$ cat config.mk
export PLATFORM = ihp-sg13g2
export DESIGN_NAME = tick_enable_gen
export DESIGN_NICKNAME = d
export VERILOG_FILES = /design/src/rtl/tick_enable_gen.sv
export SDC_FILE = /design/constraint.sdc
export NUM_CORES = 1
export LEC_CHECK = 0
export ABC_AREA = 1
export BUFFER_PORTS_ARGS = -buffer_cell sg13g2_buf_2
export CORE_MARGIN = 22
export CORE_UTILIZATION = 46
export CTS_BUF_LIST = sg13g2_buf_8
export DETAILED_ROUTE_END_ITERATION = 10
export PLACE_DENSITY = 0.88
export SYNTH_ARGS = -nofsm -noshare
export SYNTH_HDL_FRONTEND = slang
export SYNTH_SLANG_ARGS = --single-unit
$ cat constraint.sdc
create_clock -name clock -period 1.4 [get_ports clock]
set_input_delay 0.07 -clock clock [delete_from_list [all_inputs] [get_ports clock]]
set_output_delay 0.07 -clock clock [all_outputs]
set_load 0.03 [all_outputs]
$ cat src/rtl/tick_enable_gen.sv
// Turns a selected divider bit into single-cycle clock-enable ticks, with run/pause/single-step control.
// Optional COUNT_SAT_EN: tick_count saturates at all-ones instead of wrapping.
module tick_enable_gen #(
  parameter int CNT_W = 16
) (
  input  logic             clock,
  input  logic             reset,
  input  logic [31:0]      divided_clocks,
  input  logic [4:0]       tap_sel,
  input  logic             run,
  input  logic             step_req,
  output logic             tick,
  output logic             step_ack,
  output logic             running,
  output logic [CNT_W-1:0] tick_count
);
  typedef enum logic [1:0] {IDLE, RUN, STEP} state_t;

  state_t           state_q, state_d;
  logic             tap_q, step_q;
  logic [4:0]       tap_sel_q;
  logic             tick_q, tick_d;
  logic             ack_q, ack_d;
  logic             running_q;
  logic [CNT_W-1:0] cnt_q, cnt_d;

  logic tap_now, tap_edge, step_rise;

  assign tap_now   = divided_clocks[tap_sel];
  // A tap switch compares against the old tap's history, so suppress the edge that cycle.
  assign tap_edge  = tap_now & ~tap_q & (tap_sel == tap_sel_q);
  assign step_rise = step_req & ~step_q;

  always_comb begin
    state_d = state_q;
    tick_d  = 1'b0;
    ack_d   = 1'b0;
    unique case (state_q)
      IDLE: begin
        if (run)            state_d = RUN;
        else if (step_rise) state_d = STEP;
      end
      RUN: begin
        tick_d = tap_edge;
        if (!run) state_d = IDLE;
      end
      STEP: begin
        if (tap_edge) begin
          tick_d  = 1'b1;
          ack_d   = 1'b1;
          state_d = run ? RUN : IDLE;
        end
      end
      default: state_d = IDLE;
    endcase
  end

  always_comb begin
    cnt_d = cnt_q;
`ifdef COUNT_SAT_EN
    if (tick_q && cnt_q != {CNT_W{1'b1}}) cnt_d = cnt_q + {{(CNT_W-1){1'b0}}, 1'b1};
`else
    if (tick_q) cnt_d = cnt_q + {{(CNT_W-1){1'b0}}, 1'b1};
`endif
  end

  always_ff @(posedge clock or posedge reset) begin
    if (reset) begin
      state_q   <= IDLE;
      tap_q     <= 1'b1;
      step_q    <= 1'b1;
      tap_sel_q <= '0;
      tick_q    <= 1'b0;
      ack_q     <= 1'b0;
      running_q <= 1'b0;
      cnt_q     <= '0;
    end else begin
      state_q   <= state_d;
      tap_q     <= tap_now;
      step_q    <= step_req;
      tap_sel_q <= tap_sel;
      tick_q    <= tick_d;
      ack_q     <= ack_d;
      running_q <= (state_d == RUN);
      cnt_q     <= cnt_d;
    end
  end

  assign tick       = tick_q;
  assign step_ack   = ack_q;
  assign running    = running_q;
  assign tick_count = cnt_q;
endmodule

==> results of run 1 <==
worst max-delay path, delay by kind of cell, from the launching register on:
family | cells | cell delay, ns
flip-flops | 1 | 0.21
AND/OR/NAND/NOR | 7 | 1.03
cell usage after synthesis (all sizes together):
master	number
nor3	3
a22oi	2
nand4	1
nand2b	6
buf	4
nor2	5
and2	1
nand2	42
xor2	7
nand3	29
o21ai	5
inv	23
nand3b	2
xnor2	5
dfrbpq	27
a21oi	7
nor2b	4
nor4	1
power breakdown:
| part | switching, W | internal (W) | total (W) |
|---|---|---|---|
| Combinational | 0.0000865 | 0.0000752 | 0.000162 |
| Clock | 0.000177 | 0.000270 | 0.000447 |
| Sequential | 0.0000162 | 0.00108 | 0.00109 |
| Total | 0.000279 | 0.00142 | 0.00170 |
logic make-up after synthesis:
| logic type | Yosys count |
|---|---|
| buffers and inverters | 27 |
| AND/OR/NAND/NOR | 94 |
| XOR/XNOR | 12 |
| AO/OA/AOI/OAI | 14 |
| flip-flops | 27 |
area by class of cell:
type	instances	share of cell area
Timing Repair Buffer	77	0.1984
Sequential cell	27	0.3952
Clock inverter	3	0.004839
Clock buffer	5	0.03495
Inverter	23	0.03710
Multi-Input combinational cell	120	0.3296
metal layers:
metal   share of wire  vias to the layer above  routed length [µm]
Metal5              0                        -                   0
Metal3           0.35                       28                2003
Metal2           0.62                      544                3547
Metal4          0.030                        0                 172
Metal1              -                      742                   -
worst min-delay path by stage:
stage / slack [ns] / startpoint / end / cells after the start
2_1_floorplan: 0.10 / tap_sel[0] / tap_sel_q[0]$_DFF_PP0_ / 0
5_1_grt: 0.02 / tap_sel[3] / tap_sel_q[3]$_DFF_PP0_ / 1
4_1_cts: 0.02 / tap_sel[3] / tap_sel_q[3]$_DFF_PP0_ / 1
6_report: 0.03 / tap_sel[3] / tap_sel_q[3]$_DFF_PP0_ / 1
3_3_place_gp: 0.17 / tap_sel[3] / tap_sel_q[3]$_DFF_PP0_ / 1
3_5_place_dp: 0.18 / tap_sel[3] / tap_sel_q[3]$_DFF_PP0_ / 1
what timing repair did:
| item | 4_1_cts | 5_1_grt |
|---|---|---|
| setup buffers | 0 | 6 |
| setup endpoints to repair | 0 | 3 |
| gates resized for setup | 0 | 7 |
cell usage in the layout, fill, tap and decap left out:
master,instances
nor4_1,1
xnor2_1,5
nor3_1,1
a21oi_1,7
buf_8,5
nand4_1,1
nor2_2,1
inv_1,26
nor2b_1,3
dfrbpq_1,21
nor2_1,4
nand3_1,29
nand3b_1,2
a22oi_1,2
nor3_2,2
nand2_1,40
buf_2,61
nand2b_1,6
xor2_1,7
nor2b_2,1
nand2_2,2
buf_1,16
and2_1,1
o21ai_1,5
dfrbpq_2,6
per-stage QoR:
stage / util / setup slack (ns) / std cells / area (µm²) / hold slack, ns
after floorplan: - / 0.006605 / 174 / 2589 / 0.1022
after global placement: 0.5918 / 0.1993 / 241 / 3182 / 0.1730
after detailed placement: 0.5918 / 0.08978 / 241 / 3182 / 0.1789
after CTS: 0.6167 / 0.06949 / 249 / 3317 / 0.02080
after global routing: 0.6275 / -0.05380 / 255 / 3375 / 0.02139
final: 0.6275 / 0.03371 / 255 / 3375 / 0.02562
sequential cells by signal, summed over array words and instances, names as in the netlist:
signal      flops
state_q         1
tap_q           1
step_q          1
step_ack        1
running         1
tap_sel_q       5
tick_count     16
tick            1
==> results.sh, run 1 <==
export IMPL_vias=1314
export IMPL_seqCellArea_um2=1334
export IMPL_core_area_um2=5378
export IMPL_yosys_register_bits=27
export IMPL_finalWirelength_um=5723
export IMPL_irDropWorstVdd_uv=2581
export IMPL_globalRoutemetal2Util=0.1685
export IMPL_grt_use_metal3=0.07386
export IMPL_crit_type="reg -> reg"
export IMPL_required_ns=1.42
export IMPL_dieArea_um2=14160
export IMPL_crit_path_start="tick_count[6]$_DFFE_PP0P_"
export IMPL_hp_class="in -> reg"
export IMPL_cts_num_sinks=27
export IMPL_top_usage_layer="Metal2"
export IMPL_crit_chain="nand3_1 -> nand3b_1 -> nor3_2 -> nand4_1 -> nor3_2 -> nand3_1 -> nand2_1"
export IMPL_grt_max_degree=9
export IMPL_antenna_found_initial=0
export IMPL_fanout_violations=0
export IMPL_critPathMaxFanout=4
export IMPL_reg2reg_depth=7
export IMPL_drive_gt1_frac=0.3059
export IMPL_power_density_nw_per_um2=504.5
export IMPL_synth_top_area_frac=0.5112
export IMPL_grt_pass1_vias=1314
export IMPL_tightest_slew_ns=0.1814
export IMPL_critPathSlowestCell="dfrbpq_1"
export IMPL_cp_arrival_ns=1.39
export IMPL_status="finished clean"
export IMPL_synth_nets=215
export IMPL_synth_cell_types=22
export IMPL_area_growth_pct=30.43
export IMPL_tap_cells=0
export IMPL_grt_total_usage=0.05740
export IMPL_clk_path_buf_depth=2
export IMPL_reg2reg_setup_slack_ns=0.03
export IMPL_root_buffer="buf_8"
export IMPL_fin_skew_ns=0.002048
export IMPL_std_cell_rows=19
export IMPL_critPathCaptureType="register"
export IMPL_syn_cell_area_um2=2587
export IMPL_cp_endpoint="tick_count[15]$_DFFE_PP0P_"
export IMPL_cts_htree_levels=2
export IMPL_multiInputGateArea_um2=1112
export IMPL_synth_area_top_cells="dfrbpq_1, nand2_1, nand3_1, inv_1, xor2_1"
export IMPL_ant_nets=0
export IMPL_diodes=0
export IMPL_syn_mean_instance_area_um2=14.87
export IMPL_yosysSeqAreaShare=0.5112
export IMPL_dr_pass1_iters=4
export IMPL_use_metal4=0
export IMPL_synthSimpleGateAreaFrac=0.3107
export IMPL_fin_nets=295
export IMPL_finalSetupViolations=0
export IMPL_startpoint_type="register"
export IMPL_die_h_um=119.0
export IMPL_cts_buffers=5
export IMPL_cts_tree="done"
export IMPL_cts_hold_buf=0
export IMPL_fillers=297
export IMPL_finalSetupTns_ns=0
export IMPL_die_w_um=119.0
export IMPL_fin_crit_ns=1.366
export IMPL_yosys_warnings=1
export IMPL_hpwl_um=4749
export IMPL_period_share=0.9759
export IMPL_clkLatencyLatePin_ns=0.14
export IMPL_synth_compound_area_frac=0.05046
export IMPL_fmax_mhz=731.9
export IMPL_finalPower_w=0.001703
export IMPL_via_per_inst=5.153
export IMPL_drc=0
export IMPL_leakage_nw=141.7
export IMPL_grt_pass1_wl_um=8841
export IMPL_worstReg2RegEnd="tick_count[15]$_DFFE_PP0P_"
export IMPL_synth_largest_area_cell="dfrbpq_1"
export IMPL_clkTransAtPathRegs_ns=0.03
export IMPL_start_util=0.4811
export IMPL_port_buffers=59
export IMPL_synth_comb_area_leader="simple AND/OR/NAND/NOR gates"
export IMPL_hold_viol=0
export IMPL_drt_iter0_drc=48
export IMPL_synth_xor_area_frac=0.06732
export IMPL_synth_cells=174
export IMPL_r2r_start="tick_count[6]$_DFFE_PP0P_"
export IMPL_cap_violations=0
export IMPL_boundaryPins=60
export IMPL_post_drt_wl_per_cell_um=22.44
export IMPL_overflow=0
export IMPL_maxSlewHeadroom=0.9276
export IMPL_cpPeakStageDelay_ns=0.21
export IMPL_gp_congestion=0.5220
export IMPL_muxShareOfSynthArea=0
export IMPL_slew_viol_final=0
Note: power is estimated with default switching activity, not from simulation.
==> inputs of run 2 (changes only) <==
--- a/config.mk
+++ b/config.mk
@@ -8,10 +8,10 @@
 export ABC_AREA = 1
 export BUFFER_PORTS_ARGS = -buffer_cell sg13g2_buf_2
 export CORE_MARGIN = 22
-export CORE_UTILIZATION = 46
+export CORE_UTILIZATION = 55
 export CTS_BUF_LIST = sg13g2_buf_8
 export DETAILED_ROUTE_END_ITERATION = 10
-export PLACE_DENSITY = 0.88
+export PLACE_DENSITY = 0.95
 export SYNTH_ARGS = -nofsm -noshare
 export SYNTH_HDL_FRONTEND = slang
 export SYNTH_SLANG_ARGS = --single-unit
==> constraint.sdc (replaced) <==
create_clock -name clock -period 1.7 [get_ports clock]
set_input_delay 0.085 -clock clock [delete_from_list [all_inputs] [get_ports clock]]
set_output_delay 0.085 -clock clock [all_outputs]
set_load 0.03 [all_outputs]
==> run 2 against run 1 <==
Effect of this change:
- count of clock-buffer cells in the layout stayed put
- hold slack improved by 0.017 ns
- die area is 10% lower
- critical path depth up 2
- sequential share of layout area grew 0.63 points
- non-clock buffer count decreased by 7
- wire length is 4.4% lower
- register-to-register slack better by 0.13 ns
- fmax is 11% lower
- global-route usage up 0.47 points
- critical path type unchanged
- largest power group unchanged
==> results.sh, run 2 (synthesis gave the netlist of run 1 again) <==
export IMPL_post_cts_resized=0
export IMPL_die_w_um=112.6
export IMPL_intPower_w=0.001165
export IMPL_fin_skew_ns=0.001437
export IMPL_drt_iter0_drc=74
export IMPL_cap_violations=0
export IMPL_cts_hold_buf=0
export IMPL_grt_max_degree=9
export IMPL_crit_chain="nand2_2 -> nor2_2 -> nand3b_1 -> nor3_2 -> nand4_1 -> nor3_2 -> nand2_1 -> nand2_1 -> nand2_1"
export IMPL_required_ns=1.73
export IMPL_hp_start="tap_sel[3]"
export IMPL_grt_total_usage=0.06209
export IMPL_finalSetupTns_ns=0
export IMPL_finalWirelength_um=5471
export IMPL_irDropWorstVdd_uv=3399
export IMPL_slew_viol_final=0
export IMPL_start_util=0.5907
export IMPL_clkLatencyLatePin_ns=0.14
export IMPL_status="finished clean"
export IMPL_final_cells=246
export IMPL_antenna_found_initial=0
export IMPL_gp_congestion=0.5905
export IMPL_hpwl_um=4379
export IMPL_dieArea_um2=12680
export IMPL_worstHoldPathCells=1
export IMPL_clkTransAtPathRegs_ns=0.03
export IMPL_p_comb_frac=0.095
export IMPL_cp_arrival_ns=1.57
export IMPL_final_common_cell="buf_2"
export IMPL_p_sw_frac=0.1622
export IMPL_reg2reg_depth=9
export IMPL_clk_path_buf_depth=2
export IMPL_cpPeakStageDelay_ns=0.27
export IMPL_boundaryPins=60
export IMPL_period_share=0.9057
export IMPL_post_drt_wl_per_cell_um=22.24
export IMPL_drc=0
export IMPL_final_util=0.7523
export IMPL_maxSlewHeadroom=0.8963
export IMPL_vias=1277
export IMPL_hold_viol=0
export IMPL_std_cell_rows=17
export IMPL_root_buffer="buf_8"
export IMPL_largest_register_ffs=16
export IMPL_rsz0062_at_grt="no"
export IMPL_hold_path_endpoint="tap_sel_q[3]$_DFF_PP0_"
export IMPL_placedInstanceArea_um2=3172
export IMPL_crit_type="reg -> reg"
export IMPL_overflow=0
export IMPL_die_h_um=112.6
export IMPL_final_area_um2=3295
export IMPL_crit_top_cell="nand2_1"
export IMPL_finalPower_w=0.001391
export IMPL_leakage_nw=87.95
export IMPL_cts_htree_levels=2
export IMPL_cts_tree="done"
export IMPL_drive_gt1_frac=0.2805
export IMPL_dr_pass1_iters=4
export IMPL_port_buffers=59
export IMPL_fin_nets=288
export IMPL_dp_cells=240
export IMPL_core_area_um2=4380
export IMPL_critPathSlowestCell="nand4_1"
export IMPL_cts_num_sinks=27
export IMPL_tightest_slew_ns=0.2601
export IMPL_cts_buffers=5
export IMPL_sequentialPowerShare=0.647
export IMPL_grt_pass1_wl_um=8510
export IMPL_grt_pass1_vias=1334
export IMPL_startpoint_type="register"
export IMPL_diodes=0
export IMPL_power_switching_w=0.0002255
export IMPL_tap_cells=0
export IMPL_final_cell_mix="buf_2, nand2_1, nand3_1"
export IMPL_ant_nets=0
export IMPL_critPathCaptureType="register"
export IMPL_fin_crit_ns=1.540
export IMPL_area_growth_pct=27.35
export IMPL_via_per_inst=5.191
export IMPL_reg2reg_setup_slack_ns=0.16
export IMPL_critPathMaxFanout=5
export IMPL_hp_class="in -> reg"
export IMPL_power_density_nw_per_um2=422.1
export IMPL_fillers=201
export IMPL_worstReg2RegEnd="tick_count[15]$_DFFE_PP0P_"
export IMPL_r2r_start="tick_count[0]$_DFFE_PP0P_"
export IMPL_fanout_violations=0
export IMPL_finalSetupViolations=0
export IMPL_cts_setup_buffers=0
export IMPL_power_frac_clock=0.258
export IMPL_fmax_mhz=649.5
-- run 2: cell count changes in the layout (fill, tap and decap cells not counted) --
cell	before	now
dfrbpq_1	21	27
dfrbpq_2	6	0
buf_1	16	11
buf_2	61	59
inv_1	26	24
nor2b_1	3	4
nor2b_2	1	0
-- run 2: worst max-delay path by stage --
stage,start,end,slack (ns)
2_1_floorplan,tick_count[0]$_DFFE_PP0P_,tick_count[15]$_DFFE_PP0P_,0.30
5_1_grt,tick_count[0]$_DFFE_PP0P_,tick_count[15]$_DFFE_PP0P_,0.04
3_3_place_gp,tick_count[0]$_DFFE_PP0P_,tick_count[15]$_DFFE_PP0P_,0.32
3_5_place_dp,tick_count[0]$_DFFE_PP0P_,tick_count[15]$_DFFE_PP0P_,0.23
4_1_cts,tick_count[0]$_DFFE_PP0P_,tick_count[15]$_DFFE_PP0P_,0.19
6_report,tick_count[0]$_DFFE_PP0P_,tick_count[15]$_DFFE_PP0P_,0.16
-- run 2: power by group through the flow --
stage / Sequential, W / Clock (W) / Combinational (W)
2_1_floorplan: 0.000916 / 0 / 0.0000601
3_3_place_gp: 0.000904 / 0 / 0.000130
3_5_place_dp: 0.000906 / 0 / 0.000132
4_1_cts: 0.000899 / 0.000364 / 0.000134
5_1_grt: 0.000901 / 0.000386 / 0.000149
6_report: 0.000900 / 0.000358 / 0.000133
-- run 2: layout make-up --
type | count | area [µm²] | share of cell area
flip-flops and latches | 27 | 1323 | 0.4014
multi-input cells | 120 | 1109 | 0.3365
repair buffers | 70 | 615.1 | 0.1867
inverters | 23 | 125.2 | 0.03800
clock buffers | 5 | 117.9 | 0.03579
clock inverters | 1 | 5.443 | 0.001652
-- run 2: worst max-delay path: cells and delay by family (launching register included) --
family | cells | cell delay (ns)
simple gates | 9 | 1.20
flops | 1 | 0.22
-- run 2: per-layer routing --
metal	up-vias	global-route usage	wire, µm	share of wire
Metal1	723	-	-	-
Metal2	538	0.1637	3060	0.56
Metal3	16	0.09369	2322	0.42
Metal4	0	0	88	0.016
Metal5	-	0	0	0
-- run 2: per-stage QoR --
stage | hold WS (ns) | setup slack [ns]
after floorplan | 0.1172 | 0.2999
after global placement | 0.1886 | 0.3162
after detailed placement | 0.1907 | 0.2266
after CTS | 0.03879 | 0.1861
after global routing | 0.03440 | 0.04133
final | 0.04254 | 0.1604
==> inputs of run 3 (changes only) <==
--- a/config.mk
+++ b/config.mk
@@ -12,6 +12,7 @@
 export CTS_BUF_LIST = sg13g2_buf_8
 export DETAILED_ROUTE_END_ITERATION = 10
 export PLACE_DENSITY = 0.95
+export REMOVE_ABC_BUFFERS = 1
 export SYNTH_ARGS = -nofsm -noshare
 export SYNTH_HDL_FRONTEND = slang
 export SYNTH_SLANG_ARGS = --single-unit
==> run 3 against run 2 <==
Effect of this change:
- count of clock-buffer cells in the layout did not move
- design area rose by 0.28%
- register-to-register slack improved by 0.02 ns
- sequential share of layout area fell by 0.11 points
- highest routed layer unchanged
- clock power rose by 3%
- first-iteration DRC count did not move
- utilization rose by 0.21 points
- non-clock buffer count rose by 1
- hold slack got worse by 0.0015 ns
- power rose by 0.61%
- fmax rose by 1.3%
- largest cell class unchanged
- wire length rose by 6.9%
==> results.sh, run 3 (synthesis gave the netlist of run 1 again) <==
export IMPL_worstReg2RegEnd="tick_count[15]$_DFFE_PP0P_"
export IMPL_cpPeakStageDelay_ns=0.22
export IMPL_hp_class="in -> reg"
export IMPL_diodes=0
export IMPL_dr_pass1_iters=4
export IMPL_largest_register_ffs=16
export IMPL_hpwl_um=4696
export IMPL_cts_buffers=5
export IMPL_cts_hold_buf=0
export IMPL_critPathCaptureType="register"
export IMPL_crit_chain="nand2_2 -> nor2_2 -> nand3b_1 -> nor3_2 -> nand4_1 -> buf_2 -> nor3_2 -> nand2_1 -> nand2_1 -> nand2_1"
export IMPL_use_metal4=0.001537
export IMPL_fanout_violations=0
export IMPL_final_area_um2=3304
export IMPL_irDropWorstVdd_uv=2456
export IMPL_dieArea_um2=12680
export IMPL_final_cell_mix="buf_2, nand2_1, nand3_1"
export IMPL_wl_metal3_um=2361
export IMPL_cts_setup_buffers=0
export IMPL_area_growth_pct=27.70
export IMPL_grt_pass1_vias=1361
export IMPL_globalRoutemetal2Util=0.1814
export IMPL_fin_nets=289
export IMPL_fin_skew_ns=0.003651
export IMPL_place_ws_ns=0.1742
export IMPL_rsz0062_at_grt="no"
export IMPL_critPathSlowestCell="dfrbpq_1"
export IMPL_drt_iter0_drc=74
export IMPL_cp_endpoint="tick_count[15]$_DFFE_PP0P_"
export IMPL_drive_gt1_frac=0.2834
export IMPL_required_ns=1.73
export IMPL_die_w_um=112.6
export IMPL_std_cell_rows=17
export IMPL_antenna_found_initial=0
export IMPL_leakage_nw=87.71
export IMPL_final_common_cell="buf_2"
export IMPL_root_buffer="buf_8"
export IMPL_gp_congestion=0.5814
export IMPL_finalSetupViolations=0
export IMPL_routedLengthmetal2_um=3393
export IMPL_core_area_um2=4380
export IMPL_wl_metal4_um=94
export IMPL_cts_num_sinks=27
export IMPL_cts_htree_levels=2
export IMPL_cap_violations=0
export IMPL_reg2reg_setup_slack_ns=0.18
export IMPL_status="finished clean"
export IMPL_top_usage_layer="Metal2"
export IMPL_cp_arrival_ns=1.55
export IMPL_cts_tree="done"
export IMPL_hold_viol=0
export IMPL_finalSetupTns_ns=0
export IMPL_startpoint_type="register"
export IMPL_period_share=0.8941
export IMPL_fmax_mhz=657.9
export IMPL_crit_path_start="tick$_DFF_PP0_"
export IMPL_via_per_inst=5.441
export IMPL_fin_ws_ns=0.1800
export IMPL_die_h_um=112.6
export IMPL_r2r_start="tick$_DFF_PP0_"
export IMPL_tightest_slew_ns=0.2612
export IMPL_placedInstanceArea_um2=3157
export IMPL_boundaryPins=60
export IMPL_grt_use_metal3=0.09052
export IMPL_slew_viol_final=0
export IMPL_finalWirelength_um=5849
export IMPL_clkLatencyLatePin_ns=0.14
export IMPL_power_density_nw_per_um2=423.5
export IMPL_port_buffers=59
export IMPL_grt_total_usage=0.06532
export IMPL_dp_cells=238
export IMPL_start_util=0.5907
export IMPL_tap_cells=0
export IMPL_post_drt_wl_per_cell_um=23.68
export IMPL_fin_crit_ns=1.520
export IMPL_grt_pass1_wl_um=9057
export IMPL_reg2reg_depth=10
export IMPL_overflow=0
export IMPL_clkTransAtPathRegs_ns=0.03
export IMPL_drc=0
export IMPL_vias=1344
export IMPL_post_cts_resized=0
export IMPL_crit_type="reg -> reg"
export IMPL_finalPower_w=0.001399
export IMPL_grt_max_degree=9
export IMPL_maxSlewHeadroom=0.8958
export IMPL_crit_top_cell="nand2_1"
export IMPL_critPathMaxFanout=5
export IMPL_final_cells=247
export IMPL_clk_path_buf_depth=2
export IMPL_ant_nets=0
[run 3: cell count changes in the layout (fill, tap and decap cells not counted), sizes merged]
cell	change
buf	+1
[run 3: area by class of cell]
| type | instances | area [µm²] |
|---|---|---|
| inverters | 23 | 125.2 |
| flip-flops and latches | 27 | 1323 |
| fillers | 201 | 1076 |
| repair buffers | 71 | 624.2 |
| multi-input cells | 120 | 1109 |
| clock buffers | 5 | 117.9 |
| clock inverters | 1 | 5.443 |
[run 3: where the power goes]
| group | internal, W | switching (W) |
|---|---|---|
| Combinational | 0.0000605 | 0.0000724 |
| Clock | 0.000219 | 0.000148 |
| Sequential | 0.000885 | 0.0000139 |
[run 3: metrics by stage]
stage                       util  hold slack (ns)
after global placement    0.7208           0.1884
after floorplan                -           0.1172
after CTS                 0.7490          0.03605
after detailed placement  0.7208           0.1895
final                     0.7544          0.04100
after global routing      0.7544          0.03562
[run 3: worst max-delay path: cells and delay by family, from the launching register on]
family	cells	cell delay, ns
simple gates	9	1.05
flops	1	0.22
buf+inv	1	0.12
[run 3: worst min path at each step]
stage	startpoint	to	cells after the start
2_1_floorplan	tap_sel[0]	tap_sel_q[0]$_DFF_PP0_	0
3_3_place_gp	tap_sel[3]	tap_sel_q[3]$_DFF_PP0_	1
3_5_place_dp	tap_sel[3]	tap_sel_q[3]$_DFF_PP0_	1
4_1_cts	tap_sel[3]	tap_sel_q[3]$_DFF_PP0_	1
5_1_grt	tap_sel[3]	tap_sel_q[3]$_DFF_PP0_	1
6_report	tap_sel[3]	tap_sel_q[3]$_DFF_PP0_	1
[run 3: routing by layer]
metal,vias to the layer above,share of wire
Metal1,727,-
Metal2,595,0.58
Metal3,22,0.40
Metal4,0,0.016
Metal5,-,0
